This design was run with a modified .lib file in place of the original IHP SG13G2 PDK's. Gate delays, capacitances and power were changed (see the excerpt below), so these are not the results of the original IHP SG13G2. The PDK's .lef, .gds and wire RC files are unchanged.

### src/rtl/aes_pkg.sv
`default_nettype none
// ============================================================================
// Module   : aes_pkg
// Purpose  : Shared widths and controller state encoding for the AES CTR
//            sequencing controller and its stream/core interface.
// Revision : 1.0 - initial release
// ============================================================================
package aes_pkg;

  localparam int BLOCK_W = 128;
  localparam int CTR_W   = 64;
  localparam int NONCE_W = 64;

  typedef enum logic [2:0] {
    ST_IDLE      = 3'd0,
    ST_KEY_ISSUE = 3'd1,
    ST_KEY_ARM   = 3'd2,
    ST_KEY_WAIT  = 3'd3,
    ST_BLK_ISSUE = 3'd4,
    ST_BLK_ARM   = 3'd5,
    ST_BLK_WAIT  = 3'd6,
    ST_OUT       = 3'd7
  } state_t;

endpackage
`default_nettype wire

### src/rtl/aes_ctr_sched_if.sv
`default_nettype none
// ============================================================================
// Module   : aes_ctr_sched_if
// Purpose  : Bundles the configuration, plaintext stream, ciphertext stream
//            and AES core control signals of the CTR sequencing controller.
//            master = controller side, slave = environment side.
// Revision : 1.0 - initial release
// ============================================================================
interface aes_ctr_sched_if;
  import aes_pkg::*;

  logic                 cfg_key_valid;
  logic [BLOCK_W-1:0]   cfg_key;
  logic [NONCE_W-1:0]   cfg_nonce;
  logic                 cfg_key_ready;
  logic                 key_loaded;
  logic                 in_valid;
  logic [BLOCK_W-1:0]   in_data;
  logic                 in_ready;
  logic                 out_valid;
  logic [BLOCK_W-1:0]   out_data;
  logic                 out_ready;
  logic                 core_init;
  logic                 core_next;
  logic [BLOCK_W-1:0]   core_key;
  logic [BLOCK_W-1:0]   core_block;
  logic                 core_ready;
  logic [BLOCK_W-1:0]   core_result;
  logic [CTR_W-1:0]     blk_count;
  logic                 err_wrap;
  logic                 err_timeout;

  modport master (
    input  cfg_key_valid, cfg_key, cfg_nonce, in_valid, in_data, out_ready,
           core_ready, core_result,
    output cfg_key_ready, key_loaded, in_ready, out_valid, out_data,
           core_init, core_next, core_key, core_block, blk_count,
           err_wrap, err_timeout
  );

  modport slave (
    output cfg_key_valid, cfg_key, cfg_nonce, in_valid, in_data, out_ready,
           core_ready, core_result,
    input  cfg_key_ready, key_loaded, in_ready, out_valid, out_data,
           core_init, core_next, core_key, core_block, blk_count,
           err_wrap, err_timeout
  );

endinterface
`default_nettype wire

### src/rtl/aes_wdog.sv
`default_nettype none
// ============================================================================
// Module   : aes_wdog
// Purpose  : Core-wait watchdog. Counts enabled cycles since the last clear
//            and flags expiry on the WDOG_CYCLES-th enabled cycle.
// Revision : 1.0 - initial release
// ============================================================================
module aes_wdog #(
  parameter int WDOG_CYCLES = 64
) (
  input  logic clk,
  input  logic reset,
  input  logic clear,
  input  logic enable,
  output logic expire
);

  localparam int               CNT_W  = $clog2(WDOG_CYCLES + 1);
  localparam logic [CNT_W-1:0] C_LAST = CNT_W'(WDOG_CYCLES - 1);

  logic [CNT_W-1:0] r_count;

  // The count holds the number of enabled cycles already elapsed, so the
  // current cycle is the last allowed one when it equals WDOG_CYCLES-1.
  assign expire = enable && (r_count == C_LAST);

  // Cycle counter: cleared on ISSUE, saturates once expired.
  always_ff @(posedge clk or negedge reset) begin
    if (!reset)
      r_count <= '0;
    else if (clear)
      r_count <= '0;
    else if (enable && !expire)
      r_count <= r_count + CNT_W'(1);
  end

endmodule
`default_nettype wire

### src/rtl/aes_ctr_sched.sv
`default_nettype none
// ============================================================================
// Module   : aes_ctr_sched
// Purpose  : CTR-mode sequencing controller for a shared AES round engine.
//            Loads key/nonce, pulses core init/next, builds counter blocks
//            {nonce, ctr} and XORs the keystream into the plaintext stream.
// Options  : AES_CTR_PREFETCH_EN - precompute one keystream block while idle
// Revision : 1.0 - initial release
// ============================================================================
module aes_ctr_sched
  import aes_pkg::*;
#(
  parameter logic [CTR_W-1:0] CTR_INIT    = 64'h0,
  parameter int               WDOG_CYCLES = 64
) (
  input  logic             clk,
  input  logic             reset,
  aes_ctr_sched_if.master  bus
);

  state_t             r_state, w_stateNext;
  logic [BLOCK_W-1:0] r_key, r_outData;
  logic [NONCE_W-1:0] r_nonce;
  logic [CTR_W-1:0]   r_ctr;
  logic               r_outValid, r_keyLoaded, r_errWrap, r_errTimeout;
`ifdef AES_CTR_PREFETCH_EN
  logic [BLOCK_W-1:0] r_ksBuf;
  logic               r_ksValid;
`else
  logic [BLOCK_W-1:0] r_data;
`endif

  logic w_coreInit, w_coreNext, w_cfgReady, w_inReady;
  logic w_keyAccept, w_blkAccept, w_keyDone, w_blkDone, w_timeout, w_outDone;
  logic w_wdogClr, w_wdogEn, w_wdogExp;

  aes_wdog #(.WDOG_CYCLES(WDOG_CYCLES)) u_wdog (
    .clk    (clk),
    .reset  (reset),
    .clear  (w_wdogClr),
    .enable (w_wdogEn),
    .expire (w_wdogExp)
  );

  // State register.
  always_ff @(posedge clk or negedge reset) begin
    if (!reset) r_state <= ST_IDLE;
    else        r_state <= w_stateNext;
  end

  // Next-state decode plus the per-cycle strobes that drive core and datapath.
  always_comb begin
    w_stateNext = r_state;
    w_coreInit  = 1'b0;
    w_coreNext  = 1'b0;
    w_cfgReady  = 1'b0;
    w_inReady   = 1'b0;
    w_keyAccept = 1'b0;
    w_blkAccept = 1'b0;
    w_keyDone   = 1'b0;
    w_blkDone   = 1'b0;
    w_timeout   = 1'b0;
    w_outDone   = 1'b0;
    w_wdogClr   = 1'b0;
    w_wdogEn    = 1'b0;
    case (r_state)
      ST_IDLE: begin
        w_cfgReady = 1'b1;
`ifdef AES_CTR_PREFETCH_EN
        w_inReady  = r_keyLoaded && r_ksValid && !bus.cfg_key_valid;
`else
        w_inReady  = r_keyLoaded && !bus.cfg_key_valid;
`endif
        if (bus.cfg_key_valid) begin
          w_keyAccept = 1'b1;
          w_stateNext = ST_KEY_ISSUE;
        end else if (bus.in_valid && w_inReady) begin
          w_blkAccept = 1'b1;
`ifdef AES_CTR_PREFETCH_EN
          w_stateNext = ST_OUT;
        end else if (r_keyLoaded && !r_ksValid) begin
          w_stateNext = ST_BLK_ISSUE;
`else
          w_stateNext = ST_BLK_ISSUE;
`endif
        end
      end
      ST_KEY_ISSUE: begin
        w_coreInit  = 1'b1;
        w_wdogClr   = 1'b1;
        w_stateNext = ST_KEY_ARM;
      end
      ST_KEY_ARM: begin
        w_wdogEn = 1'b1;
        if (w_wdogExp) begin
          w_timeout   = 1'b1;
          w_stateNext = ST_IDLE;
        end else begin
          w_stateNext = ST_KEY_WAIT;
        end
      end
      ST_KEY_WAIT: begin
        w_wdogEn = 1'b1;
        if (bus.core_ready) begin
          w_keyDone   = 1'b1;
          w_stateNext = ST_IDLE;
        end else if (w_wdogExp) begin
          w_timeout   = 1'b1;
          w_stateNext = ST_IDLE;
        end
      end
      ST_BLK_ISSUE: begin
        w_coreNext  = 1'b1;
        w_wdogClr   = 1'b1;
        w_stateNext = ST_BLK_ARM;
      end
      ST_BLK_ARM: begin
        w_wdogEn = 1'b1;
        if (w_wdogExp) begin
          w_timeout   = 1'b1;
          w_stateNext = ST_IDLE;
        end else begin
          w_stateNext = ST_BLK_WAIT;
        end
      end
      ST_BLK_WAIT: begin
        w_wdogEn = 1'b1;
        if (bus.core_ready) begin
          w_blkDone = 1'b1;
`ifdef AES_CTR_PREFETCH_EN
          w_stateNext = ST_IDLE;
`else
          w_stateNext = ST_OUT;
`endif
        end else if (w_wdogExp) begin
          w_timeout   = 1'b1;
          w_stateNext = ST_IDLE;
        end
      end
      ST_OUT: begin
        if (bus.out_ready) begin
          w_outDone   = 1'b1;
          w_stateNext = ST_IDLE;
        end
      end
      default: w_stateNext = ST_IDLE;
    endcase
  end

  // Datapath: key/nonce/counter, plaintext or keystream holding, output and flags.
  always_ff @(posedge clk or negedge reset) begin
    if (!reset) begin
      r_key        <= '0;
      r_nonce      <= '0;
      r_ctr        <= CTR_INIT;
      r_outData    <= '0;
      r_outValid   <= 1'b0;
      r_keyLoaded  <= 1'b0;
      r_errWrap    <= 1'b0;
      r_errTimeout <= 1'b0;
`ifdef AES_CTR_PREFETCH_EN
      r_ksBuf      <= '0;
      r_ksValid    <= 1'b0;
`else
      r_data       <= '0;
`endif
    end else begin
      if (w_keyAccept) begin
        r_key        <= bus.cfg_key;
        r_nonce      <= bus.cfg_nonce;
        r_ctr        <= CTR_INIT;
        r_keyLoaded  <= 1'b0;
        r_errWrap    <= 1'b0;
        r_errTimeout <= 1'b0;
`ifdef AES_CTR_PREFETCH_EN
        r_ksValid    <= 1'b0;
`endif
      end
      if (w_blkAccept) begin
`ifdef AES_CTR_PREFETCH_EN
        r_outData  <= bus.in_data ^ r_ksBuf;
        r_outValid <= 1'b1;
        r_ksValid  <= 1'b0;
`else
        r_data     <= bus.in_data;
`endif
      end
      if (w_keyDone)
        r_keyLoaded <= 1'b1;
      if (w_blkDone) begin
        r_ctr <= r_ctr + CTR_W'(1);
        if (&r_ctr)
          r_errWrap <= 1'b1;
`ifdef AES_CTR_PREFETCH_EN
        r_ksBuf    <= bus.core_result;
        r_ksValid  <= 1'b1;
`else
        r_outData  <= r_data ^ bus.core_result;
        r_outValid <= 1'b1;
`endif
      end
      if (w_timeout) begin
        r_errTimeout <= 1'b1;
        r_keyLoaded  <= 1'b0;
      end
      if (w_outDone)
        r_outValid <= 1'b0;
    end
  end

  assign bus.cfg_key_ready = w_cfgReady;
  assign bus.in_ready      = w_inReady;
  assign bus.key_loaded    = r_keyLoaded;
  assign bus.out_valid     = r_outValid;
  assign bus.out_data      = r_outData;
  assign bus.core_init     = w_coreInit;
  assign bus.core_next     = w_coreNext;
  assign bus.core_key      = r_key;
  assign bus.core_block    = {r_nonce, r_ctr};
  assign bus.blk_count     = r_ctr;
  assign bus.err_wrap      = r_errWrap;
  assign bus.err_timeout   = r_errTimeout;

endmodule
`default_nettype wire

### src/flat_wrapper.sv
// flat-port wrapper written by rule: the top's interface ports become plain ports
module aes_ctr_sched_flat import aes_pkg::*;
#(
  parameter logic [CTR_W-1:0] CTR_INIT    = 64'h0,
  parameter int               WDOG_CYCLES = 64
)
  (clk, reset, bus_cfg_key_valid, bus_cfg_key, bus_cfg_nonce, bus_in_valid, bus_in_data, bus_out_ready, bus_core_ready, bus_core_result, bus_cfg_key_ready, bus_key_loaded, bus_in_ready, bus_out_valid, bus_out_data, bus_core_init, bus_core_next, bus_core_key, bus_core_block, bus_blk_count, bus_err_wrap, bus_err_timeout);
  aes_ctr_sched_if bus_i ();
  input  logic clk;
  input  logic reset;
  input wire logic [$bits(bus_i.cfg_key_valid)-1:0] bus_cfg_key_valid;
  input wire logic [$bits(bus_i.cfg_key)-1:0] bus_cfg_key;
  input wire logic [$bits(bus_i.cfg_nonce)-1:0] bus_cfg_nonce;
  input wire logic [$bits(bus_i.in_valid)-1:0] bus_in_valid;
  input wire logic [$bits(bus_i.in_data)-1:0] bus_in_data;
  input wire logic [$bits(bus_i.out_ready)-1:0] bus_out_ready;
  input wire logic [$bits(bus_i.core_ready)-1:0] bus_core_ready;
  input wire logic [$bits(bus_i.core_result)-1:0] bus_core_result;
  output wire logic [$bits(bus_i.cfg_key_ready)-1:0] bus_cfg_key_ready;
  output wire logic [$bits(bus_i.key_loaded)-1:0] bus_key_loaded;
  output wire logic [$bits(bus_i.in_ready)-1:0] bus_in_ready;
  output wire logic [$bits(bus_i.out_valid)-1:0] bus_out_valid;
  output wire logic [$bits(bus_i.out_data)-1:0] bus_out_data;
  output wire logic [$bits(bus_i.core_init)-1:0] bus_core_init;
  output wire logic [$bits(bus_i.core_next)-1:0] bus_core_next;
  output wire logic [$bits(bus_i.core_key)-1:0] bus_core_key;
  output wire logic [$bits(bus_i.core_block)-1:0] bus_core_block;
  output wire logic [$bits(bus_i.blk_count)-1:0] bus_blk_count;
  output wire logic [$bits(bus_i.err_wrap)-1:0] bus_err_wrap;
  output wire logic [$bits(bus_i.err_timeout)-1:0] bus_err_timeout;
  assign bus_i.cfg_key_valid = bus_cfg_key_valid;
  assign bus_i.cfg_key = bus_cfg_key;
  assign bus_i.cfg_nonce = bus_cfg_nonce;
  assign bus_i.in_valid = bus_in_valid;
  assign bus_i.in_data = bus_in_data;
  assign bus_i.out_ready = bus_out_ready;
  assign bus_i.core_ready = bus_core_ready;
  assign bus_i.core_result = bus_core_result;
  assign bus_cfg_key_ready = bus_i.cfg_key_ready;
  assign bus_key_loaded = bus_i.key_loaded;
  assign bus_in_ready = bus_i.in_ready;
  assign bus_out_valid = bus_i.out_valid;
  assign bus_out_data = bus_i.out_data;
  assign bus_core_init = bus_i.core_init;
  assign bus_core_next = bus_i.core_next;
  assign bus_core_key = bus_i.core_key;
  assign bus_core_block = bus_i.core_block;
  assign bus_blk_count = bus_i.blk_count;
  assign bus_err_wrap = bus_i.err_wrap;
  assign bus_err_timeout = bus_i.err_timeout;
  aes_ctr_sched #(.CTR_INIT(CTR_INIT), .WDOG_CYCLES(WDOG_CYCLES)) u_core (.clk(clk), .reset(reset), .bus(bus_i));
endmodule
### config.mk
export PLATFORM = ihp-sg13g2
export DESIGN_NAME = aes_ctr_sched_flat
export DESIGN_NICKNAME = d
export VERILOG_FILES = /design/src/rtl/aes_pkg.sv /design/src/rtl/aes_ctr_sched_if.sv /design/src/rtl/aes_wdog.sv /design/src/rtl/aes_ctr_sched.sv /design/src/flat_wrapper.sv
export SDC_FILE = /design/constraint.sdc
export NUM_CORES = 1
export LEC_CHECK = 0
export BUFFER_PORTS_ARGS = -buffer_cell sg13g2_buf_2
export CELL_PAD_IN_SITES_DETAIL_PLACEMENT = 1
export CELL_PAD_IN_SITES_GLOBAL_PLACEMENT = 1
export CORE_MARGIN = 25
export CORE_UTILIZATION = 44
export DETAILED_ROUTE_END_ITERATION = 7
export GPL_ROUTABILITY_DRIVEN = 1
export GPL_TIMING_DRIVEN = 0
export HOLD_SLACK_MARGIN = 0.06
export LIB_FILES = /design/modified/sg13g2_stdcell_typ_1p20V_25C.lib
export PLACE_DENSITY_LB_ADDON = 0.15
export SETUP_SLACK_MARGIN = 0.4
export SYNTH_ARGS = -nofsm -noshare
export SYNTH_HDL_FRONTEND = slang
export SYNTH_SLANG_ARGS = --single-unit
### constraint.sdc
create_clock -name clk -period 4.4 [get_ports clk]
set_clock_uncertainty 0.15 [all_clocks]
set_input_delay 0.66 -clock clk [delete_from_list [all_inputs] [get_ports clk]]
set_output_delay 0.66 -clock clk [all_outputs]
set_load 0.02 [all_outputs]
### ihp-sg13g2_excerpts/config.mk
# Excerpt of ihp-sg13g2/config.mk
# The design's config.mk overrides what is set with ?=.
export DONT_USE_CELLS += \
sg13g2_lgcp_1 \
sg13g2_sighold \
sg13g2_slgcp_1 \
sg13g2_dfrbp_2
export IO_PLACER_V ?= Metal2
export IO_PLACER_H ?= Metal3
export MIN_ROUTING_LAYER    ?= Metal2
export MAX_ROUTING_LAYER    ?= Metal5
### ihp-sg13g2_excerpts/tech.lef
# Excerpt of ihp-sg13g2/lef/sg13g2_tech.lef
LAYER Metal2
  TYPE ROUTING ;
  DIRECTION VERTICAL ;
  PITCH 0.48 ;
  WIDTH 0.20 ;
END Metal2
LAYER Metal3
  TYPE ROUTING ;
  DIRECTION HORIZONTAL ;
  PITCH 0.42 ;
  WIDTH 0.20 ;
END Metal3
LAYER Metal4
  TYPE ROUTING ;
  DIRECTION VERTICAL ;
  PITCH 0.48 ;
  WIDTH 0.20 ;
END Metal4
LAYER Metal5
  TYPE ROUTING ;
  DIRECTION HORIZONTAL ;
  PITCH 0.42 ;
  WIDTH 0.20 ;
END Metal5
# Excerpt of ihp-sg13g2/lef/sg13g2_stdcell.lef
SITE CoreSite
  CLASS CORE ;
  SIZE 0.48 BY 3.78 ;
END CoreSite
### ihp-sg13g2_excerpts/setRC.tcl
# Excerpt of ihp-sg13g2/setRC.tcl
# kohm/um and pF/um, for estimates until the routed wires are extracted.
set_layer_rc -layer Metal2 -resistance 2.53519E-03 -capacitance 1.69121E-04
set_layer_rc -layer Metal3 -resistance 1.54329E-03 -capacitance 1.82832E-04
set_layer_rc -layer Metal4 -resistance 6.31424E-04 -capacitance 1.66454E-04
set_layer_rc -layer Metal5 -resistance 6.84051E-04 -capacitance 8.57431E-05
set_wire_rc -signal -resistance 2.07259E-03 -capacitance 1.73072E-04
set_wire_rc -clock -resistance 2.48603E-03 -capacitance 1.44812E-04
### ihp-sg13g2_excerpts/modified/cells.lib
/* modified .lib: these are not the original PDK's values */
/* Excerpt of the modified library that the flow read. Cells: for some kinds of gate, the type with
   the most total area after synthesis of run 1. It also covers part of the worst setup path after
   synthesis of run 1. Some of that path's arcs have their delay table, with only the index points
   near the path's slews and loads. Of an arc's conditions, only those that set its delay on the
   path are kept. Further tables are examples, with their first few index points only. Other cells,
   attributes and tables are omitted. */
/* /design/modified/sg13g2_stdcell_typ_1p20V_25C.lib (modified) */
library (sg13g2_stdcell_typ_1p20V_25C) {
  delay_model : table_lookup;
  capacitive_load_unit (1,pf);
  leakage_power_unit : "1pW";
  time_unit : "1ns";
  voltage_unit : "1V";
  nom_voltage : 1.2;
  power_lut_template (POWER_7x7ds1) {
    variable_1 : input_transition_time;
    variable_2 : total_output_net_capacitance;
  }
  lu_table_template (TIMING_DELAY_7x7ds1) {
    variable_1 : input_net_transition;
    variable_2 : total_output_net_capacitance;
  }
  power_lut_template (passive_POWER_7x1ds1) {
    variable_1 : input_transition_time;
  }
  cell (sg13g2_a21oi_1) {
    area : 9.072;
    cell_leakage_power : 186.598;
    pin (Y) {
      direction : "output";
      function : "!((A1*A2)+B1)";
      timing () {
        related_pin : "A1";
        timing_sense : negative_unate;
        timing_type : combinational;
        cell_rise (TIMING_DELAY_7x7ds1) {
          index_1 ("0.0186, 0.0966, 0.174");
          index_2 ("0.001, 0.0234, 0.039");
          values ( \
            "0.0394046, 0.150111, 0.225738", \
            "0.0610242, 0.177376, 0.25336", \
            "0.0728587, 0.2003, 0.27725" \
          );
        }
      }
    }
    pin (A1) {
      direction : "input";
      capacitance : 0.00253169;
      rise_capacitance : 0.00250817;
      fall_capacitance : 0.00255521;
    }
    pin (A2) {
      direction : "input";
      capacitance : 0.00256157;
      rise_capacitance : 0.00260049;
      fall_capacitance : 0.00252265;
    }
    pin (B1) {
      direction : "input";
      capacitance : 0.00241776;
      rise_capacitance : 0.00247699;
      fall_capacitance : 0.00235854;
    }
  }
  cell (sg13g2_and2_1) {
    area : 9.072;
    cell_leakage_power : 123.849;
    pin (X) {
      direction : "output";
      function : "(A*B)";
      timing () {
        related_pin : "A";
        timing_sense : positive_unate;
        timing_type : combinational;
        cell_rise (TIMING_DELAY_7x7ds1) {
          index_1 ("0.0186, 0.0966");
          index_2 ("0.001, 0.0234, 0.039");
          values ( \
            "0.0636456, 0.129679, 0.171634", \
            "0.0945477, 0.161515, 0.203397" \
          );
        }
      }
    }
    pin (A) {
      direction : "input";
      capacitance : 0.00287309;
      rise_capacitance : 0.00287514;
      fall_capacitance : 0.00287104;
    }
    pin (B) {
      direction : "input";
      capacitance : 0.00286582;
      rise_capacitance : 0.00292613;
      fall_capacitance : 0.0028055;
    }
  }
  cell (sg13g2_buf_1) {
    area : 7.2576;
    cell_leakage_power : 173.198;
    pin (X) {
      direction : "output";
      function : "A";
    }
    pin (A) {
      direction : "input";
      capacitance : 0.00215022;
      rise_capacitance : 0.00217809;
      fall_capacitance : 0.00212235;
    }
  }
  cell (sg13g2_buf_2) {
    area : 9.072;
    pin (X) {
      direction : "output";
      function : "A";
      timing () {
        related_pin : "A";
        timing_sense : positive_unate;
        timing_type : combinational;
        cell_rise (TIMING_DELAY_7x7ds1) {
          index_1 ("0.0966, 0.174, 0.3294");
          index_2 ("0.001, 0.0468");
          values ( \
            "0.0804172, 0.141662", \
            "0.10125, 0.163769", \
            "0.131401, 0.197557" \
          );
        }
        cell_fall (TIMING_DELAY_7x7ds1) {
          index_1 ("0.0186, 0.0966");
          index_2 ("0.001, 0.0468");
          values ( \
            "0.052501, 0.105408", \
            "0.0837027, 0.137728" \
          );
        }
      }
    }
    pin (A) {
      direction : "input";
      capacitance : 0.0024883;
      rise_capacitance : 0.00252985;
      fall_capacitance : 0.00244674;
    }
  }
  cell (sg13g2_buf_4) {
    area : 14.5152;
    pin (X) {
      direction : "output";
      function : "A";
      timing () {
        related_pin : "A";
        timing_sense : positive_unate;
        timing_type : combinational;
        cell_rise (TIMING_DELAY_7x7ds1) {
          index_1 ("0.0186, 0.0966");
          index_2 ("0.001, 0.0936, 0.156");
          values ( \
            "0.0609419, 0.125966, 0.163825", \
            "0.0968033, 0.162844, 0.200506" \
          );
        }
      }
    }
    pin (A) {
      direction : "input";
      capacitance : 0.00351704;
      rise_capacitance : 0.00366624;
      fall_capacitance : 0.00336785;
    }
  }
  cell (sg13g2_dfrbpq_1) {
    area : 48.9888;
    cell_leakage_power : 495.201;
    pin (Q) {
      direction : "output";
      function : "IQ";
      timing () {
        related_pin : "CLK";
        timing_sense : non_unate;
        timing_type : rising_edge;
        cell_rise (TIMING_DELAY_7x7ds1) {
          index_1 ("0.0186, 0.0966");
          index_2 ("0.001, 0.0234, 0.039");
          values ( \
            "0.153186, 0.217125, 0.259575", \
            "0.190005, 0.254508, 0.297071" \
          );
        }
      }
    }
    pin (CLK) {
      direction : "input";
      capacitance : 0.00246502;
      rise_capacitance : 0.00264272;
      fall_capacitance : 0.00225769;
      internal_power () {
        rise_power (passive_POWER_7x1ds1) {
          index_1 ("0.0186, 0.0966, 0.174");
          values ( \
            "0.0100526, 0.00970106, 0.00972508" \
          );
        }
      }
    }
    pin (D) {
      direction : "input";
      capacitance : 0.00126346;
      rise_capacitance : 0.00125448;
      fall_capacitance : 0.00127245;
    }
    pin (RESET_B) {
      direction : "input";
      capacitance : 0.00452713;
      rise_capacitance : 0.00453597;
      fall_capacitance : 0.00451976;
    }
    ff (IQ,IQN) {
      clear : "RESET_B'";
      clocked_on : "CLK";
      next_state : "D";
    }
  }
  cell (sg13g2_inv_1) {
    area : 5.4432;
    cell_leakage_power : 102.065;
    pin (Y) {
      direction : "output";
      function : "!(A)";
      timing () {
        related_pin : "A";
        timing_sense : negative_unate;
        timing_type : combinational;
        cell_rise (TIMING_DELAY_7x7ds1) {
          index_1 ("0.0186, 0.0966, 0.174");
          index_2 ("0.001, 0.0234, 0.039");
          values ( \
            "0.0207703, 0.0857459, 0.129418", \
            "0.0402317, 0.128653, 0.174065", \
            "0.0499539, 0.16264, 0.213349" \
          );
        }
      }
    }
    pin (A) {
      direction : "input";
      capacitance : 0.00301082;
      rise_capacitance : 0.00306516;
      fall_capacitance : 0.0029565;
    }
  }
  cell (sg13g2_mux2_1) {
    area : 18.144;
    cell_leakage_power : 352.265;
    pin (X) {
      direction : "output";
      function : "(!S*A0)+(S*A1)";
      timing () {
        related_pin : "S";
        timing_sense : negative_unate;
        timing_type : combinational;
        when : "(A0 * !A1)";
        cell_fall (TIMING_DELAY_7x7ds1) {
          index_1 ("0.0966, 0.174");
          index_2 ("0.001, 0.0234");
          values ( \
            "0.139314, 0.192778", \
            "0.156545, 0.209914" \
          );
        }
      }
      internal_power () {
        related_pin : "S";
        rise_power (POWER_7x7ds1) {
          index_1 ("0.0186, 0.0966, 0.174");
          index_2 ("0.001, 0.0234");
          values ( \
            "0.00471992, 0.00491783", \
            "0.00467242, 0.0048603", \
            "0.0046562, 0.00480726" \
          );
        }
      }
    }
    pin (A0) {
      direction : "input";
      capacitance : 0.00314202;
      rise_capacitance : 0.00319;
      fall_capacitance : 0.00309403;
    }
    pin (A1) {
      direction : "input";
      capacitance : 0.00325961;
      rise_capacitance : 0.0033074;
      fall_capacitance : 0.00321182;
    }
    pin (S) {
      direction : "input";
      capacitance : 0.00570685;
      rise_capacitance : 0.00575915;
      fall_capacitance : 0.00565455;
    }
  }
  cell (sg13g2_nand2_1) {
    area : 7.2576;
    cell_leakage_power : 85.3079;
    pin (Y) {
      direction : "output";
      function : "!(A*B)";
    }
    pin (A) {
      direction : "input";
      capacitance : 0.00334768;
      rise_capacitance : 0.00339606;
      fall_capacitance : 0.0032993;
    }
    pin (B) {
      direction : "input";
      capacitance : 0.00345462;
      rise_capacitance : 0.00359139;
      fall_capacitance : 0.00331783;
    }
  }
  cell (sg13g2_nand2_2) {
    area : 10.8864;
    pin (Y) {
      direction : "output";
      function : "!(A*B)";
      timing () {
        related_pin : "A";
        timing_sense : negative_unate;
        timing_type : combinational;
        cell_fall (TIMING_DELAY_7x7ds1) {
          index_1 ("0.0186, 0.0966, 0.174");
          index_2 ("0.001, 0.0468, 0.078");
          values ( \
            "0.0299797, 0.138766, 0.210584", \
            "0.0525573, 0.183476, 0.256166", \
            "0.0652962, 0.22231, 0.29946" \
          );
        }
      }
    }
    pin (A) {
      direction : "input";
      capacitance : 0.00648628;
      rise_capacitance : 0.0065937;
      fall_capacitance : 0.00637887;
    }
    pin (B) {
      direction : "input";
      capacitance : 0.00662723;
      rise_capacitance : 0.00690468;
      fall_capacitance : 0.00634978;
    }
  }
  cell (sg13g2_nor2_1) {
    area : 7.2576;
    cell_leakage_power : 90.3866;
    pin (Y) {
      direction : "output";
      function : "!(A+B)";
    }
    pin (A) {
      direction : "input";
      capacitance : 0.00307109;
      rise_capacitance : 0.0030423;
      fall_capacitance : 0.00309987;
    }
    pin (B) {
      direction : "input";
      capacitance : 0.00294825;
      rise_capacitance : 0.0030227;
      fall_capacitance : 0.00287379;
    }
  }
  cell (sg13g2_nor3_1) {
    area : 9.072;
    pin (Y) {
      direction : "output";
      function : "!(A+B+C)";
      timing () {
        related_pin : "C";
        timing_sense : negative_unate;
        timing_type : combinational;
        cell_rise (TIMING_DELAY_7x7ds1) {
          index_1 ("0.0186, 0.0966, 0.174");
          index_2 ("0.001, 0.0234");
          values ( \
            "0.0544203, 0.253344", \
            "0.0791287, 0.282467", \
            "0.0954337, 0.312491" \
          );
        }
      }
    }
    pin (A) {
      direction : "input";
      capacitance : 0.00304109;
      rise_capacitance : 0.00299983;
      fall_capacitance : 0.00308234;
    }
    pin (B) {
      direction : "input";
      capacitance : 0.00305248;
      rise_capacitance : 0.00304278;
      fall_capacitance : 0.0030622;
    }
    pin (C) {
      direction : "input";
      capacitance : 0.00292775;
      rise_capacitance : 0.00300594;
      fall_capacitance : 0.00284955;
    }
  }
  cell (sg13g2_nor4_2) {
    area : 21.7728;
    pin (Y) {
      direction : "output";
      function : "!(A+B+C+D)";
      timing () {
        related_pin : "A";
        timing_sense : negative_unate;
        timing_type : combinational;
        cell_rise (TIMING_DELAY_7x7ds1) {
          index_1 ("0.0186, 0.0966");
          index_2 ("0.001, 0.0468, 0.078");
          values ( \
            "0.110092, 0.382253, 0.564789", \
            "0.135293, 0.407999, 0.59119" \
          );
        }
      }
    }
    pin (A) {
      direction : "input";
      capacitance : 0.00581647;
      rise_capacitance : 0.00574927;
      fall_capacitance : 0.00588365;
    }
    pin (B) {
      direction : "input";
      capacitance : 0.00577433;
      rise_capacitance : 0.00575681;
      fall_capacitance : 0.00579185;
    }
    pin (C) {
      direction : "input";
      capacitance : 0.00572878;
      rise_capacitance : 0.00575715;
      fall_capacitance : 0.00570041;
    }
    pin (D) {
      direction : "input";
      capacitance : 0.00558931;
      rise_capacitance : 0.00577587;
      fall_capacitance : 0.00540275;
    }
  }
  cell (sg13g2_o21ai_1) {
    area : 9.072;
    cell_leakage_power : 153.234;
    pin (Y) {
      direction : "output";
      function : "!((A1+A2)*B1)";
      timing () {
        related_pin : "A1";
        timing_sense : negative_unate;
        timing_type : combinational;
        cell_rise (TIMING_DELAY_7x7ds1) {
          index_1 ("0.0186, 0.0966, 0.174");
          index_2 ("0.001, 0.0234, 0.039");
          values ( \
            "0.0401049, 0.134176, 0.19859", \
            "0.057209, 0.153619, 0.218203", \
            "0.0683304, 0.170259, 0.235079" \
          );
        }
      }
    }
    pin (A1) {
      direction : "input";
      capacitance : 0.00384357;
      rise_capacitance : 0.00394917;
      fall_capacitance : 0.00373797;
    }
    pin (A2) {
      direction : "input";
      capacitance : 0.00380828;
      rise_capacitance : 0.0040214;
      fall_capacitance : 0.00359517;
    }
    pin (B1) {
      direction : "input";
      capacitance : 0.00365898;
      rise_capacitance : 0.00376157;
      fall_capacitance : 0.00355639;
    }
  }
  cell (sg13g2_or4_1) {
    area : 14.5152;
    cell_leakage_power : 170.029;
    pin (X) {
      direction : "output";
      function : "(A+B+C+D)";
      timing () {
        related_pin : "A";
        timing_sense : positive_unate;
        timing_type : combinational;
        cell_rise (TIMING_DELAY_7x7ds1) {
          index_1 ("0.0186, 0.0966, 0.174");
          index_2 ("0.001, 0.0234, 0.039");
          values ( \
            "0.0466095, 0.0946618, 0.125149", \
            "0.0763347, 0.124281, 0.154779", \
            "0.0968753, 0.145674, 0.176061" \
          );
        }
      }
    }
    pin (A) {
      direction : "input";
      capacitance : 0.00238082;
      rise_capacitance : 0.00239294;
      fall_capacitance : 0.00236871;
    }
    pin (B) {
      direction : "input";
      capacitance : 0.00229738;
      rise_capacitance : 0.00232967;
      fall_capacitance : 0.0022651;
    }
    pin (C) {
      direction : "input";
      capacitance : 0.00226724;
      rise_capacitance : 0.00231414;
      fall_capacitance : 0.00222035;
    }
    pin (D) {
      direction : "input";
      capacitance : 0.00219171;
      rise_capacitance : 0.00228764;
      fall_capacitance : 0.00209577;
    }
  }
  cell (sg13g2_xnor2_1) {
    area : 14.5152;
    cell_leakage_power : 255.145;
    pin (Y) {
      direction : "output";
      function : "!(A^B)";
      timing () {
        related_pin : "A";
        timing_sense : non_unate;
        timing_type : combinational;
        cell_rise (TIMING_DELAY_7x7ds1) {
          index_1 ("0.0186, 0.0966");
          index_2 ("0.001, 0.0234, 0.039");
          values ( \
            "0.0505884, 0.173366, 0.257003", \
            "0.0762022, 0.203282, 0.287257" \
          );
        }
      }
      internal_power () {
        related_pin : "B";
        rise_power (POWER_7x7ds1) {
          index_1 ("0.0186, 0.0966");
          index_2 ("0.001, 0.0234");
          values ( \
            "0.00596599, 0.0059412", \
            "0.0057131, 0.00583134" \
          );
        }
      }
    }
    pin (A) {
      direction : "input";
      capacitance : 0.00522826;
      rise_capacitance : 0.00525913;
      fall_capacitance : 0.0051974;
    }
    pin (B) {
      direction : "input";
      capacitance : 0.00473213;
      rise_capacitance : 0.00475194;
      fall_capacitance : 0.00471232;
    }
  }
}
The following results are with the modified .lib, not the original.
* Word level (Yosys, flattened, before mapping) *
Cells that the tools add are included.

operators by class
  add/subtract/negate cells = 2
  eq/ne operators = 10
  multiplexer cells = 41
  bitwise logic cells = 1
  reduce and logical (&&, ||, !) cells = 18

operator list
  cell                                                                    count
  64-bit 2-to-1 mux                                                       2
  128-bit XOR                                                             1
  64-bit by 1-bit adder with 64-bit output (second input constant)        1
  64-bit AND reduction                                                    1
  1-bit 2-to-1 mux                                                        27
  3-bit one-hot mux with 8 select lines                                   1
  3-bit 2-to-1 mux                                                        7
  7-bit 2-to-1 mux                                                        2
  3-bit equality test (second input constant)                             4
  2-bit nonzero test                                                      4
  7-bit by 1-bit adder with 7-bit output (second input constant)          1
  7-bit by 6-bit equality test with 1-bit output (second input constant)  1
  3-bit by 2-bit equality test with 1-bit output (second input constant)  2
  2-bit OR reduction                                                      3
  1-bit logical AND                                                       4
  4-bit OR reduction                                                      1
  3-bit by 1-bit equality test with 1-bit output (second input constant)  1
  3-bit logical NOT                                                       1
  3-bit by 2-bit != test with 1-bit output (second input constant)        1
  3-bit nonzero test                                                      1
  1-bit logical NOT                                                       2
  2-bit 2-to-1 mux                                                        1
  2-bit != test (second input constant)                                   1
  1-bit one-hot mux with 2 select lines                                   1
  2-bit AND reduction                                                     1

storage, ports and cells
  flip-flop bits (word level) = 526
  word-level logic and storage cells = 83

* Longest topological paths before layout *
Gate-level depths: netlist of run 1.

  depth after elaboration = 8
  gate-level depth with buffers = 9

* Hierarchy *
A second synthesis of run 1 with hierarchy kept.

second synthesis, totals
  cell total of the unflattened synthesis = 1815
  area, all modules = 41067.0 um^2

modules (own cells, without submodules)
  module         instances  cells each  area an instance (um^2)  seq. area each (um^2)
  aes_ctr_sched  1          1773        40366.6                  25425.2
  aes_wdog       1          42          700.4                    342.9

* Least setup slack after synthesis of run 1 *
No wires, ideal clock.

  path kind = input to register
  from = input bus_core_ready
  to = register u_core.r_ctr[57] (netlist: u_core.bus.blk_count[57])
  setup time = 0.117 ns
  arrival = 1.567 ns
  path slack = 2.565 ns
  stages = 8
  buffers on the path = 3
  path through = buf_4 > nand2_2 > nor4_2 > buf_2 > nand4_1 > buf_2 > nor3_1 > mux2_1

between the ends
  cells in the longest elaborated chain, start to end = 3
  elaborated cells on any way between the ends = 4
  classes of those cells = mux (3); reduce/logical (1)

RTL lines
  element                                                         line                  source
  from (decl)                                                     flat_wrapper.sv:17    input wire logic [$bits(bus_i.core_ready)-1:0] bus_core_ready;
  1-bit 2-to-1 mux *                                              aes_ctr_sched.sv:128  if (bus.core_ready) begin
  1-bit 2-to-1 mux *                                              aes_ctr_sched.sv:66   case (r_state)
  64-bit 2-to-1 mux / 2-bit nonzero test (equally long branches)  -
  to (signal assigned)                                            aes_ctr_sched.sv:191  r_ctr <= r_ctr + CTR_W'(1);
  to (decl)                                                       aes_ctr_sched.sv:24   logic [CTR_W-1:0] r_ctr;

Mark *: on every way between the ends. The rest lies on a longest branch, timed or not.
A chain may end at the register's enable or synchronous reset.

* Worst setup path after layout of run 1 *
  from = register u_core.r_state[1]
  to = output bus_in_ready

between the ends
  cells in the longest elaborated chain, start to end = 2

RTL lines
  element                 line                 source
  from (decl)             aes_ctr_sched.sv:21  state_t r_state, w_stateNext;
  from (signal assigned)  aes_ctr_sched.sv:48  else r_state <= w_stateNext;
  3-bit logical NOT       aes_ctr_sched.sv:66
  1-bit 2-to-1 mux        aes_ctr_sched.sv:66
  to (decl)               flat_wrapper.sv:21   output wire logic [$bits(bus_i.in_ready)-1:0] bus_in_ready;

Every way passes these cells.

* Cells and area after synthesis of run 1, for the excerpt's cell types *
instances and area
  cell type         count  total area (um^2)
  dfrbpq_1          526    25768.1
  mux2_1            362    6568.1
  xnor2_1           129    1872.5
  o21ai_1           168    1524.1
  nand2_1           166    1204.8
  buf_1             154    1117.7
  nor2_1            60     435.5
  buf_4             25     362.9
  buf_2             32     290.3
  inv_1             46     250.4
  nor3_1            23     208.7
  and2_1            21     190.5
  a21oi_1           18     163.3
  nor4_2            7      152.4
  or4_1             7      101.6
  nand2_2           1      10.9
  other types (17)  134    1587.5
  all cells         1879   41809.1

* Worst setup path after synthesis of run 1, arc by arc *
No wires, ideal clock.

start of the path
  path kind = input to register
  input arrival = 0.6600 ns

arc by arc
  cell type  pins    transitions   slew at the input (ns)  fanout  output load (pF)  arc delay (ns)  arrival at the output (ns)
  buf_4      A -> X  rise -> rise  0.0000                  7       0.0246            0.0689          0.7289
  nand2_2    A -> Y  rise -> fall  0.0352                  7       0.0227            0.0885          0.8174
  nor4_2     A -> Y  fall -> rise  0.0863                  2       0.0062            0.1627          0.9802
  buf_2      A -> X  rise -> rise  0.1141                  10      0.0332            0.1284          1.1086
  nand4_1    B -> Y  rise -> fall  0.0683                  1       0.0024            0.1074          1.2160
  buf_2      A -> X  fall -> fall  0.0850                  6       0.0209            0.1024          1.3184
  nor3_1     C -> Y  fall -> rise  0.0396                  1       0.0058            0.1036          1.4220
  mux2_1     S -> X  rise -> fall  0.1212                  1       0.0013            0.1454          1.5675

at the end point
  arrival = 1.5675 ns
  required time = 4.1327 ns
  path slack = 2.5652 ns

The following results are with the modified .lib, not the original.
==> results_dict.tcl, run 1 <==
set metrics [dict create \
    drt_iter0_drc 977 \
    yosysWarnings 1 \
    gr-total-overflow 0 \
    num_rows 81 \
    crit_arrival_ns 1.17 \
    fin_nets 3492 \
    clk-insertion-delay-late_ns 0.28 \
    antenna_found_initial 4 \
    dr.pass1.iters 4 \
    power_uw 18680 \
    clkTransAtPathRegs_ns 0.02 \
    fin_util_pct 59.09 \
    cts_tree "built" \
    grt_pass1_vias 20093 \
    io_buffers 907 \
    pin_count 910 \
    synth.top_cell.area_share_pct 61.63 \
    synth.distinct_cells 33 \
    ctsHtreeMaxLevel 4 \
    dp_cells 2953 \
    syn_area_mm2 0.04181 \
    grt_first_pass_wirelength_um 187300 \
    synth_area_leaders "dfrbpq_1 (62%), mux2_1 (16%), xnor2_1 (4.5%)" \
    crit_type "flip-flop to output port" \
    syn_area_per_cell_um2 22.25 \
    vias 18170 \
    synth_ff_type "dfrbpq_1" \
    syn_inst 1879 \
    via_per_inst 5.953 \
    start_util_pct 44.38 \
    violations "max-fanout violations" \
    coreArea_mm2 0.09421 \
    grt_max_degree 17 \
    grt_use_total_pct 13.62 \
    tightestPinTransition_ns 0.3536 \
    die_h_um 358.3 \
    critPathCaptureType "output port" \
    clockBufferDepth 3 \
    yosys.area.top_type "dfrbpq_1" \
    hold_class "flip-flop to flip-flop" \
    whs_ns 0.1113 \
    drt.antenna.violating_nets 0 \
    cts_setup_buffers 0 \
    cts_root_buf "buf_16" \
    power_leakage_uw 3.085 \
    period_share_pct 45.06 \
    die_area_mm2 0.1283 \
    rsz0062_at_grt "no" \
    ir_drop_v 0.004268 \
    drv_fanout 1 \
    timing.fmax_mhz 504.3 \
    start_kind "flip-flop" \
    drive_above_1_share_pct 35.59 \
    maxSlewHeadroom_pct 85.90 \
    slew_viol_final 0 \
    critPathMaxFanout 5 \
    final_cell_mix "buf_2 (939), dfrbpq_1 (526), mux2_1 (362)" \
    final_common_cell "buf_2" \
    syn_nets 2333 \
    powerDensity_mw_per_mm2 335.6 \
    numCtsBuffers 83 \
    die_w_um 358.3 \
    wire_per_inst_um 45.57 \
    max-cap-violations 0 \
    cts_resized 0 \
    nWellTaps 0 \
    final_hold_viol_count 0 \
    hpwlAfterDp_um 116900 \
    drc 0 \
    area_growth_pct 33.13 \
    period_needed_ns 1.983 \
    wirelength_um 139100 \
    ys_seq_area_share_pct 61.63 \
    cts_sinks 526 \
    gp_congestion 0.7279 \
    status "finished with violations" \
    cp.required_ns 3.59 \
    ys_ff_latch 526 \
    setup_viol 0 \
    ctsHoldBuffers 0 \
    dpl_cell_area_mm2 0.05125 \
    design_area_mm2 0.05566 \
    fin_cells 3052 \
]
layout make-up:
class                      count  area, µm²
fill                        5675      38540
sequential                   526      25770
multi-input combinational   1086      13780
timing repair buffer        1074       9440
clock buffer                  97       4400
buffer                       221       2007
inverter                      46      250.4
clock inverter                 1      7.258
antenna                        1      5.443
cell families after synthesis:
| kind of cell | after synthesis | share of synthesized area, % |
|---|---|---|
| compound gates | 196 | 4.348 |
| xor+xnor | 131 | 4.548 |
| buf+inv | 267 | 5.399 |
| flops | 526 | 61.63 |
| mux | 362 | 15.71 |
| simple gates | 397 | 8.363 |
state kept, by name (all words and copies together), names as in the netlist:
signal,flops
u_core.bus.core_key,128
u_core.bus.out_data,128
u_core.r_data,128
u_core.bus.blk_count,64
u_core.r_nonce,64
u_core.u_wdog.r_count,7
u_core.r_state,3
u_core.bus.err_timeout,1
u_core.bus.err_wrap,1
u_core.bus.key_loaded,1
u_core.bus.out_valid,1
per-stage QoR:
| stage | TNS [ns] | setup slack, ns |
|---|---|---|
| CTS | 0 | 2.372 |
| floorplan | 0 | 2.565 |
| finish | 0 | 2.417 |
| detailed placement | 0 | 2.134 |
| global route | 0 | 2.291 |
| global placement | -824.71 | -1.773 |
report_power, final:
group          internal, µW  switching (µW)  total, µW
combinational          1720            3100       4820
clock                  2750            1450       4210
sequential             8700             950       9650
Yosys cell counts, types with 4 or more instances:
| library cell | number |
|---|---|
| mux2_1 | 362 |
| buf_4 | 25 |
| a221oi_1 | 4 |
| a21oi_1 | 18 |
| nand4_1 | 34 |
| nor4_1 | 6 |
| nor3_2 | 5 |
| inv_1 | 46 |
| nor4_2 | 7 |
| buf_8 | 10 |
| and2_1 | 21 |
| nor2_1 | 60 |
| and4_1 | 8 |
| or4_1 | 7 |
| buf_1 | 154 |
| nand2_1 | 166 |
| nand3_1 | 42 |
| dfrbpq_1 | 526 |
| nand2b_1 | 4 |
| a21o_1 | 4 |
| o21ai_1 | 168 |
| nor3_1 | 23 |
| buf_2 | 32 |
| xnor2_1 | 129 |
worst paths after layout:
check	start	endpoint	slack (ns)	cells after the start
hold / removal	u_core.bus.out_data[14]	u_core.bus.out_data[14]	0.11	2
max in group asynchronous	reset	u_core.r_data[5]	2.77	5
setup / recovery	u_core.r_state[1]	bus_in_ready	2.42	5
min in group asynchronous	reset	u_core.bus.core_key[38]	0.80	3
hold reg to reg	u_core.bus.out_data[14]	u_core.bus.out_data[14]	0.11	2
setup reg to reg	u_core.r_state[1]	u_core.r_data[55]	2.47	10
critical path: stages (launching register included):
cell      delay (ns)
dfrbpq_1        0.16
buf_2           0.08
nor3_2          0.22
nor2b_1         0.21
and2_1          0.12
buf_2           0.11
routing by layer:
metal / global-route usage [%] / vias to the layer above / wire length, µm
Metal5: 0.05067 / - / 247
Metal4: 0.01319 / 14 / 1260
Metal1: - / 9110 / -
Metal3: 26.15 / 229 / 75100
Metal2: 28.29 / 8817 / 62470
(Power assumes the default switching activity.)
==> inputs of run 2 (changes only) <==
CORE_UTILIZATION = 37   (was 44)
clock period = 1.6 ns   (was 4.4 ns; I/O delays follow)
The following results are with the modified .lib, not the original.
==> run 2 against run 1 <==
Against the previous run: the run ends with max-fanout violations, negative setup slack unresolved; hold slack improved by 0.0012 ns; cell count is 20% higher; sequential power increased to 2.8 times the previous value; first-iteration DRC count rose by 33%; via count is 20% higher; routed wire length increased by 16%; cell area up 25%; critical path type is now flip-flop to flip-flop; critical endpoint is now u_core.bus.blk_count[53]; largest cell class unchanged.
==> results_dict.tcl, run 2 (same netlist as run 1, synthesis figures left out) <==
set metrics [dict create \
    clk-insertion-delay-late_ns 0.29 \
    drt.antenna.violating_nets 0 \
    start_util_pct 37.46 \
    num_rows 88 \
    cts_root_buf "buf_16" \
    swShare_pct 30.11 \
    slew_viol_final 0 \
    timing.fmax_mhz 605.0 \
    antenna_cells 0 \
    die_h_um 386.2 \
    tns_ns -0.1867 \
    gp_congestion 0.6364 \
    clkTransAtPathRegs_ns 0.02 \
    ctsHtreeMaxLevel 4 \
    dr.pass1.iters 4 \
    wire_per_inst_um 43.92 \
    setup_viol 10 \
    crit_arrival_ns 1.68 \
    grt_use_total_pct 12.93 \
    vias 21846 \
    clockBufferDepth 3 \
    final_cell_mix "buf_2 (955), dfrbpq_1 (491), dlygate4sd3_1 (451)" \
    internal-power_uw 38140 \
    area_growth_pct 66.54 \
    violations "max-fanout violations, negative setup slack" \
    drt_iter0_drc 1299 \
    final_common_cell "buf_2" \
    drive_above_1_share_pct 37.61 \
    max-cap-violations 0 \
    rsz0062_at_grt "yes" \
    die_w_um 386.2 \
    fin_cells 3661 \
    crit_type "flip-flop to flip-flop" \
    fin_nets 4102 \
    io_buffers 907 \
    fin_ws_ns -0.05281 \
    final_hold_viol_count 0 \
    via_per_inst 5.967 \
    numCtsBuffers 83 \
    powerDensity_mw_per_mm2 783.9 \
    hold_class "flip-flop to flip-flop" \
    maxSlewHeadroom_pct 87.74 \
    design_area_mm2 0.06963 \
    antenna_found_initial 1 \
    period_share_pct 103.3 \
    die_area_mm2 0.1491 \
    critPathMaxFanout 7 \
    cp.required_ns 1.63 \
    wirelength_um 160800 \
    pwr-share-clk_pct 21.6 \
    cts_tree "built" \
    power_uw 54580 \
    dpl_cell_area_mm2 0.05195 \
    pin_count 910 \
    grt_first_pass_wirelength_um 212200 \
    tightestPinTransition_ns 0.3074 \
    critPathCaptureType "flip-flop" \
    power_leakage_uw 3.744 \
    whs_ns 0.1125 \
    cts_sinks 526 \
    coreArea_mm2 0.1116 \
    gr-total-overflow 0 \
    start_kind "flip-flop" \
    dp_cells 2956 \
    grt_pass1_vias 22992 \
    hpwlAfterDp_um 108000 \
    drc 0 \
    ir_drop_v 0.01627 \
    seqPwrFrac_pct 49.2 \
    drv_fanout 1 \
    status "finished with violations" \
    combPwrFrac_pct 29.3 \
    period_needed_ns 1.653 \
    p_sw_uw 16430 \
    nWellTaps 0 \
    grt_max_degree 17 \
]
==> run 2: stage by stage <==
stage,setup slack (ns),utilization [%]
after floorplan,0.1547,-
after global placement,-4.559,45.44
after detailed placement,-0.3467,46.55
after CTS,-0.02312,60.19
after global routing,-0.1057,62.39
final,-0.05281,62.39
==> run 2: metal layers <==
metal   vias up  routed length [µm]  track usage [%]
Metal4        2                4235           0.3128
Metal1    10357                   -                -
Metal2    10986               90180            33.10
Metal5        -                   1                0
Metal3      501               66380            19.64
==> run 2: what timing repair did <==
action,in CTS,in global routing
setup buffers,91,65
hold buffers,451,0
pin swaps,44,52
setup endpoints to repair,732,782
hold endpoints to repair,453,0
resized for setup,317,244
==> run 2: area by class of cell <==
class                   count  area [µm²]
multi-input cells        1086       14070
inverters                  46       250.4
clock inverters             1       7.258
clock buffers              97        4400
flip-flops and latches    526       25830
repair buffers           1684       20800
plain buffers             221        4269
fillers                  6363       41980
==> run 2: critical path: stages, from the launching register on <==
cell	delay, ns
dfrbpq_2	0.19
buf_8	0.06
nand4_1	0.11
buf_4	0.09
nor4_2	0.15
buf_1	0.10
nand4_1	0.15
buf_2	0.12
buf_8	0.07
buf_16	0.07
buf_4	0.06
nor3_2	0.08
mux2_1	0.14
==> run 2: worst paths after layout <==
| path | startpoint | end | slack, ns | cells after the start |
|---|---|---|---|---|
| worst min-delay path | u_core.bus.out_data[95] | u_core.bus.out_data[95] | 0.11 | 2 |
| worst min register to register | u_core.bus.out_data[95] | u_core.bus.out_data[95] | 0.11 | 2 |
| min in group asynchronous | reset | u_core.r_data[2] | 0.45 | 3 |
| worst max register to register | u_core.bus.blk_count[0] | u_core.bus.blk_count[53] | -0.05 | 12 |
| worst max-delay path | u_core.bus.blk_count[0] | u_core.bus.blk_count[53] | -0.05 | 12 |
| max in group asynchronous | reset | u_core.r_data[103] | 0.18 | 6 |
==> run 2: power by group through the flow <==
stage / Combinational, µW / Sequential (µW) / Clock (µW)
2_1_floorplan: 4360 / 28300 / 0
3_3_place_gp: 12600 / 26600 / 0
3_5_place_dp: 13000 / 26500 / 0
4_1_cts: 14600 / 26400 / 11700
5_1_grt: 17000 / 27200 / 12300
6_report: 16000 / 26800 / 11800
==> inputs of run 3 (changes only) <==
CORE_ASPECT_RATIO = 0.7   (was not set)
SYNTH_HIERARCHICAL = 1   (was not set)
The following results are with the modified .lib, not the original.
==> run 3 against run 2 <==
Against the previous run: fmax down 3.9%; non-clock buffer count is 34 lower; critical path type unchanged; the run still ends with max-fanout violations, negative setup slack unresolved; routed wire length decreased by 5.4%; first-iteration DRC count shrank 3.9%; sequential power down 6%.
==> results_dict.tcl, run 3 <==
set metrics [dict create \
    synth_common_cells "dfrbpq_1 (526), mux2_1 (337), o21ai_1 (188)" \
    rsz0062_at_grt "yes" \
    fin_nets 4016 \
    grt_first_pass_wirelength_um 209700 \
    synth_area_leaders "dfrbpq_1 (63%), mux2_1 (15%), xnor2_1 (4.6%)" \
    rr_endpoint "u_core/bus.blk_count[39]" \
    coreArea_mm2 0.1097 \
    dpl_cell_area_mm2 0.05125 \
    violations "max-fanout violations, negative setup slack" \
    final_hold_viol_count 0 \
    gp_congestion 0.6133 \
    start_util_pct 37.45 \
    nWellTaps 0 \
    r2r-start "u_core/bus.blk_count[2]" \
    area_growth_pct 68.58 \
    numCtsBuffers 83 \
    final_cell_mix "buf_2 (954), dfrbpq_1 (497), dlygate4sd3_1 (450)" \
    cts_tree "built" \
    dr.pass1.iters 5 \
    cpPeakStageDelay_ns 0.19 \
    cp.required_ns 1.60 \
    crit_arrival_ns 1.72 \
    io_buffers 907 \
    reg2reg_depth 13 \
    clkTransAtPathRegs_ns 0.02 \
    ys_ff_latch 526 \
    hold_class "flip-flop to flip-flop" \
    hold_depth 2 \
    swShare_pct 27.89 \
    fin_ws_ns -0.1201 \
    drc 0 \
    yosys.area.top_type "dfrbpq_1" \
    syn_area_per_cell_um2 22.63 \
    grt_use_total_pct 12.79 \
    pwr-share-clk_pct 23.3 \
    fin_util_pct 63.13 \
    synth.top_cell.area_share_pct 62.75 \
    status "finished with violations" \
    ir_drop_v 0.01394 \
    synth_ff_type "dfrbpq_1" \
    timing.fmax_mhz 581.4 \
    period_needed_ns 1.720 \
    pin_count 910 \
    min-delay-start "u_core/bus.out_data[15]" \
    whs_ns 0.1135 \
    syn_nets 2269 \
    yosysWarnings 5 \
    ctsHtreeMaxLevel 4 \
    wire_per_inst_um 42.57 \
    rrSetupSlack_ns -0.12 \
    ys_seq_area_share_pct 62.75 \
    hpwlAfterDp_um 106100 \
    grt_max_degree 17 \
    gr-total-overflow 0 \
    seqPwrFrac_pct 50.0 \
    start_kind "flip-flop" \
    design_area_mm2 0.06923 \
    setup_viol 23 \
    combPwrFrac_pct 26.8 \
    cp_common_cell "buf_8" \
    max-cap-violations 0 \
    cts_sinks 526 \
    antenna_cells 0 \
    yosys.cell_count.top_type "dfrbpq_1" \
    vias 21033 \
    drt_iter0_drc 1248 \
    synth.distinct_cells 36 \
    slew_viol_final 0 \
    maxSlewHeadroom_pct 90.17 \
    min_to "u_core/bus.out_data[15]" \
    critPathSlowestCell "dfrbpq_2" \
    critPathCaptureType "flip-flop" \
    power_leakage_uw 3.666 \
    critPathMaxFanout 8 \
    grt_pass1_vias 22798 \
    crit_chain "buf_8 -> and4_1 -> buf_8 -> nand4_1 -> buf_4 -> nor3_2 -> buf_8 -> buf_2 -> buf_8 -> buf_8 -> nand3_1 -> buf_1 -> o21ai_1" \
    clockBufferDepth 3 \
    final_common_cell "buf_2" \
    drv_fanout 1 \
    internal-power_uw 36400 \
    drt.antenna.violating_nets 0 \
    powerDensity_mw_per_mm2 729.1 \
    period_share_pct 107.5 \
    clk-insertion-delay-late_ns 0.27 \
    die_area_mm2 0.1473 \
    via_per_inst 5.883 \
    drive_above_1_share_pct 39.80 \
    wirelength_um 152200 \
    die_w_um 448.2 \
    crit_type "flip-flop to flip-flop" \
    p_sw_uw 14080 \
    tightestPinTransition_ns 0.2466 \
    syn_area_mm2 0.04107 \
    antenna_found_initial 0 \
    nFillCells 6157 \
    cts_root_buf "buf_16" \
    num_rows 73 \
    die_h_um 328.7 \
    syn_inst 1815 \
]
==> run 3: cell count changes after synthesis, sizes merged, moves of 6 or more <==
cell   previous run  this run
inv              46        25
o21ai           168       188
buf             221       209
mux2            362       337
nor2             61        29
nor3             28        11
nand4            34        27
nand3            42        51
and3              3         9
nand2           167       182
==> run 3: kinds of logic (layout without fill, tap and decap cells) <==
group	Yosys count	in the layout	share of synthesized area [%]
flip-flops	526	526	62.75
XOR/XNOR	132	132	4.666
multiplexers	337	337	14.89
AND/OR/NAND/NOR	369	369	7.864
buffers and inverters	234	1994	4.953
AO/OA/AOI/OAI	217	217	4.882
==> run 3: metal layers <==
layer	vias to the layer above	part of all wire, %	routed length (µm)	track usage [%]
Metal2	10547	58	88860	34.22
Metal4	0	2.6	3984	0.5424
Metal1	10088	-	-	-
Metal3	398	39	59330	18.14
Metal5	-	0	0	0
==> run 3: through the flow <==
step / instances / setup slack (ns) / total power [µW] / setup TNS (ns)
6_report: 3575 / -0.1201 / 50480 / -1.310
5_1_grt: 3575 / -0.1744 / 52270 / -3.446
4_1_cts: 3520 / -0.02919 / 49090 / -0.1048
3_5_place_dp: 2889 / -0.5376 / 35620 / -99.73
3_3_place_gp: 2722 / -4.381 / 35380 / -2161.31
2_1_floorplan: 1815 / -0.01282 / 30080 / -0.02969
==> run 3: power by group through the flow <==
stage / combinational (µW) / sequential (µW) / clock, µW
floorplan: 3490 / 26600 / 0
global placement: 10300 / 25100 / 0
detailed placement: 10700 / 24900 / 0
CTS: 12500 / 24900 / 11700
global route: 14400 / 25600 / 12300
finish: 13500 / 25200 / 11700
==> run 3: final cells by class <==
class	instances	area, µm²	share of cell area [%]
Sequential cell	526	25820	37.30
Timing Repair Buffer	1662	20900	30.19
Multi-Input combinational cell	1055	13740	19.85
Clock buffer	97	4400	6.355
Buffer	209	4222	6.099
Inverter	25	141.5	0.2044
Clock inverter	1	7.258	0.01048
==> run 3: timing repair <==
action	in CTS	in global routing
endpoints found under the setup margin	796	668
pin swaps	59	47
setup buffers	83	55
endpoints found under the hold margin	452	0
hold buffers	450	0
gates resized for setup	438	169
==> run 3: worst max-delay path by stage <==
stage | cells past startpoint | start | slack (ns) | end
after floorplan | 11 | u_core/bus.blk_count[31] | -0.01 | u_core/bus.blk_count[48]
after global placement | 1 | reset | -4.38 | u_core/r_data[35]
after detailed placement | 9 | bus_cfg_key_valid | -0.54 | u_core/bus.core_key[69]
after CTS | 13 | u_core/bus.blk_count[31] | -0.03 | u_core/bus.blk_count[54]
after global routing | 12 | u_core/bus.blk_count[16] | -0.17 | u_core/bus.blk_count[54]
final | 13 | u_core/bus.blk_count[2] | -0.12 | u_core/bus.blk_count[39]
==> run 3: worst max-delay path, delay by kind of cell (launching register included) <==
family | cells | cell delay, ns
AO/OA/AOI/OAI | 1 | 0.04
AND/OR/NAND/NOR | 4 | 0.57
buffers and inverters | 8 | 0.65
flip-flops | 1 | 0.19
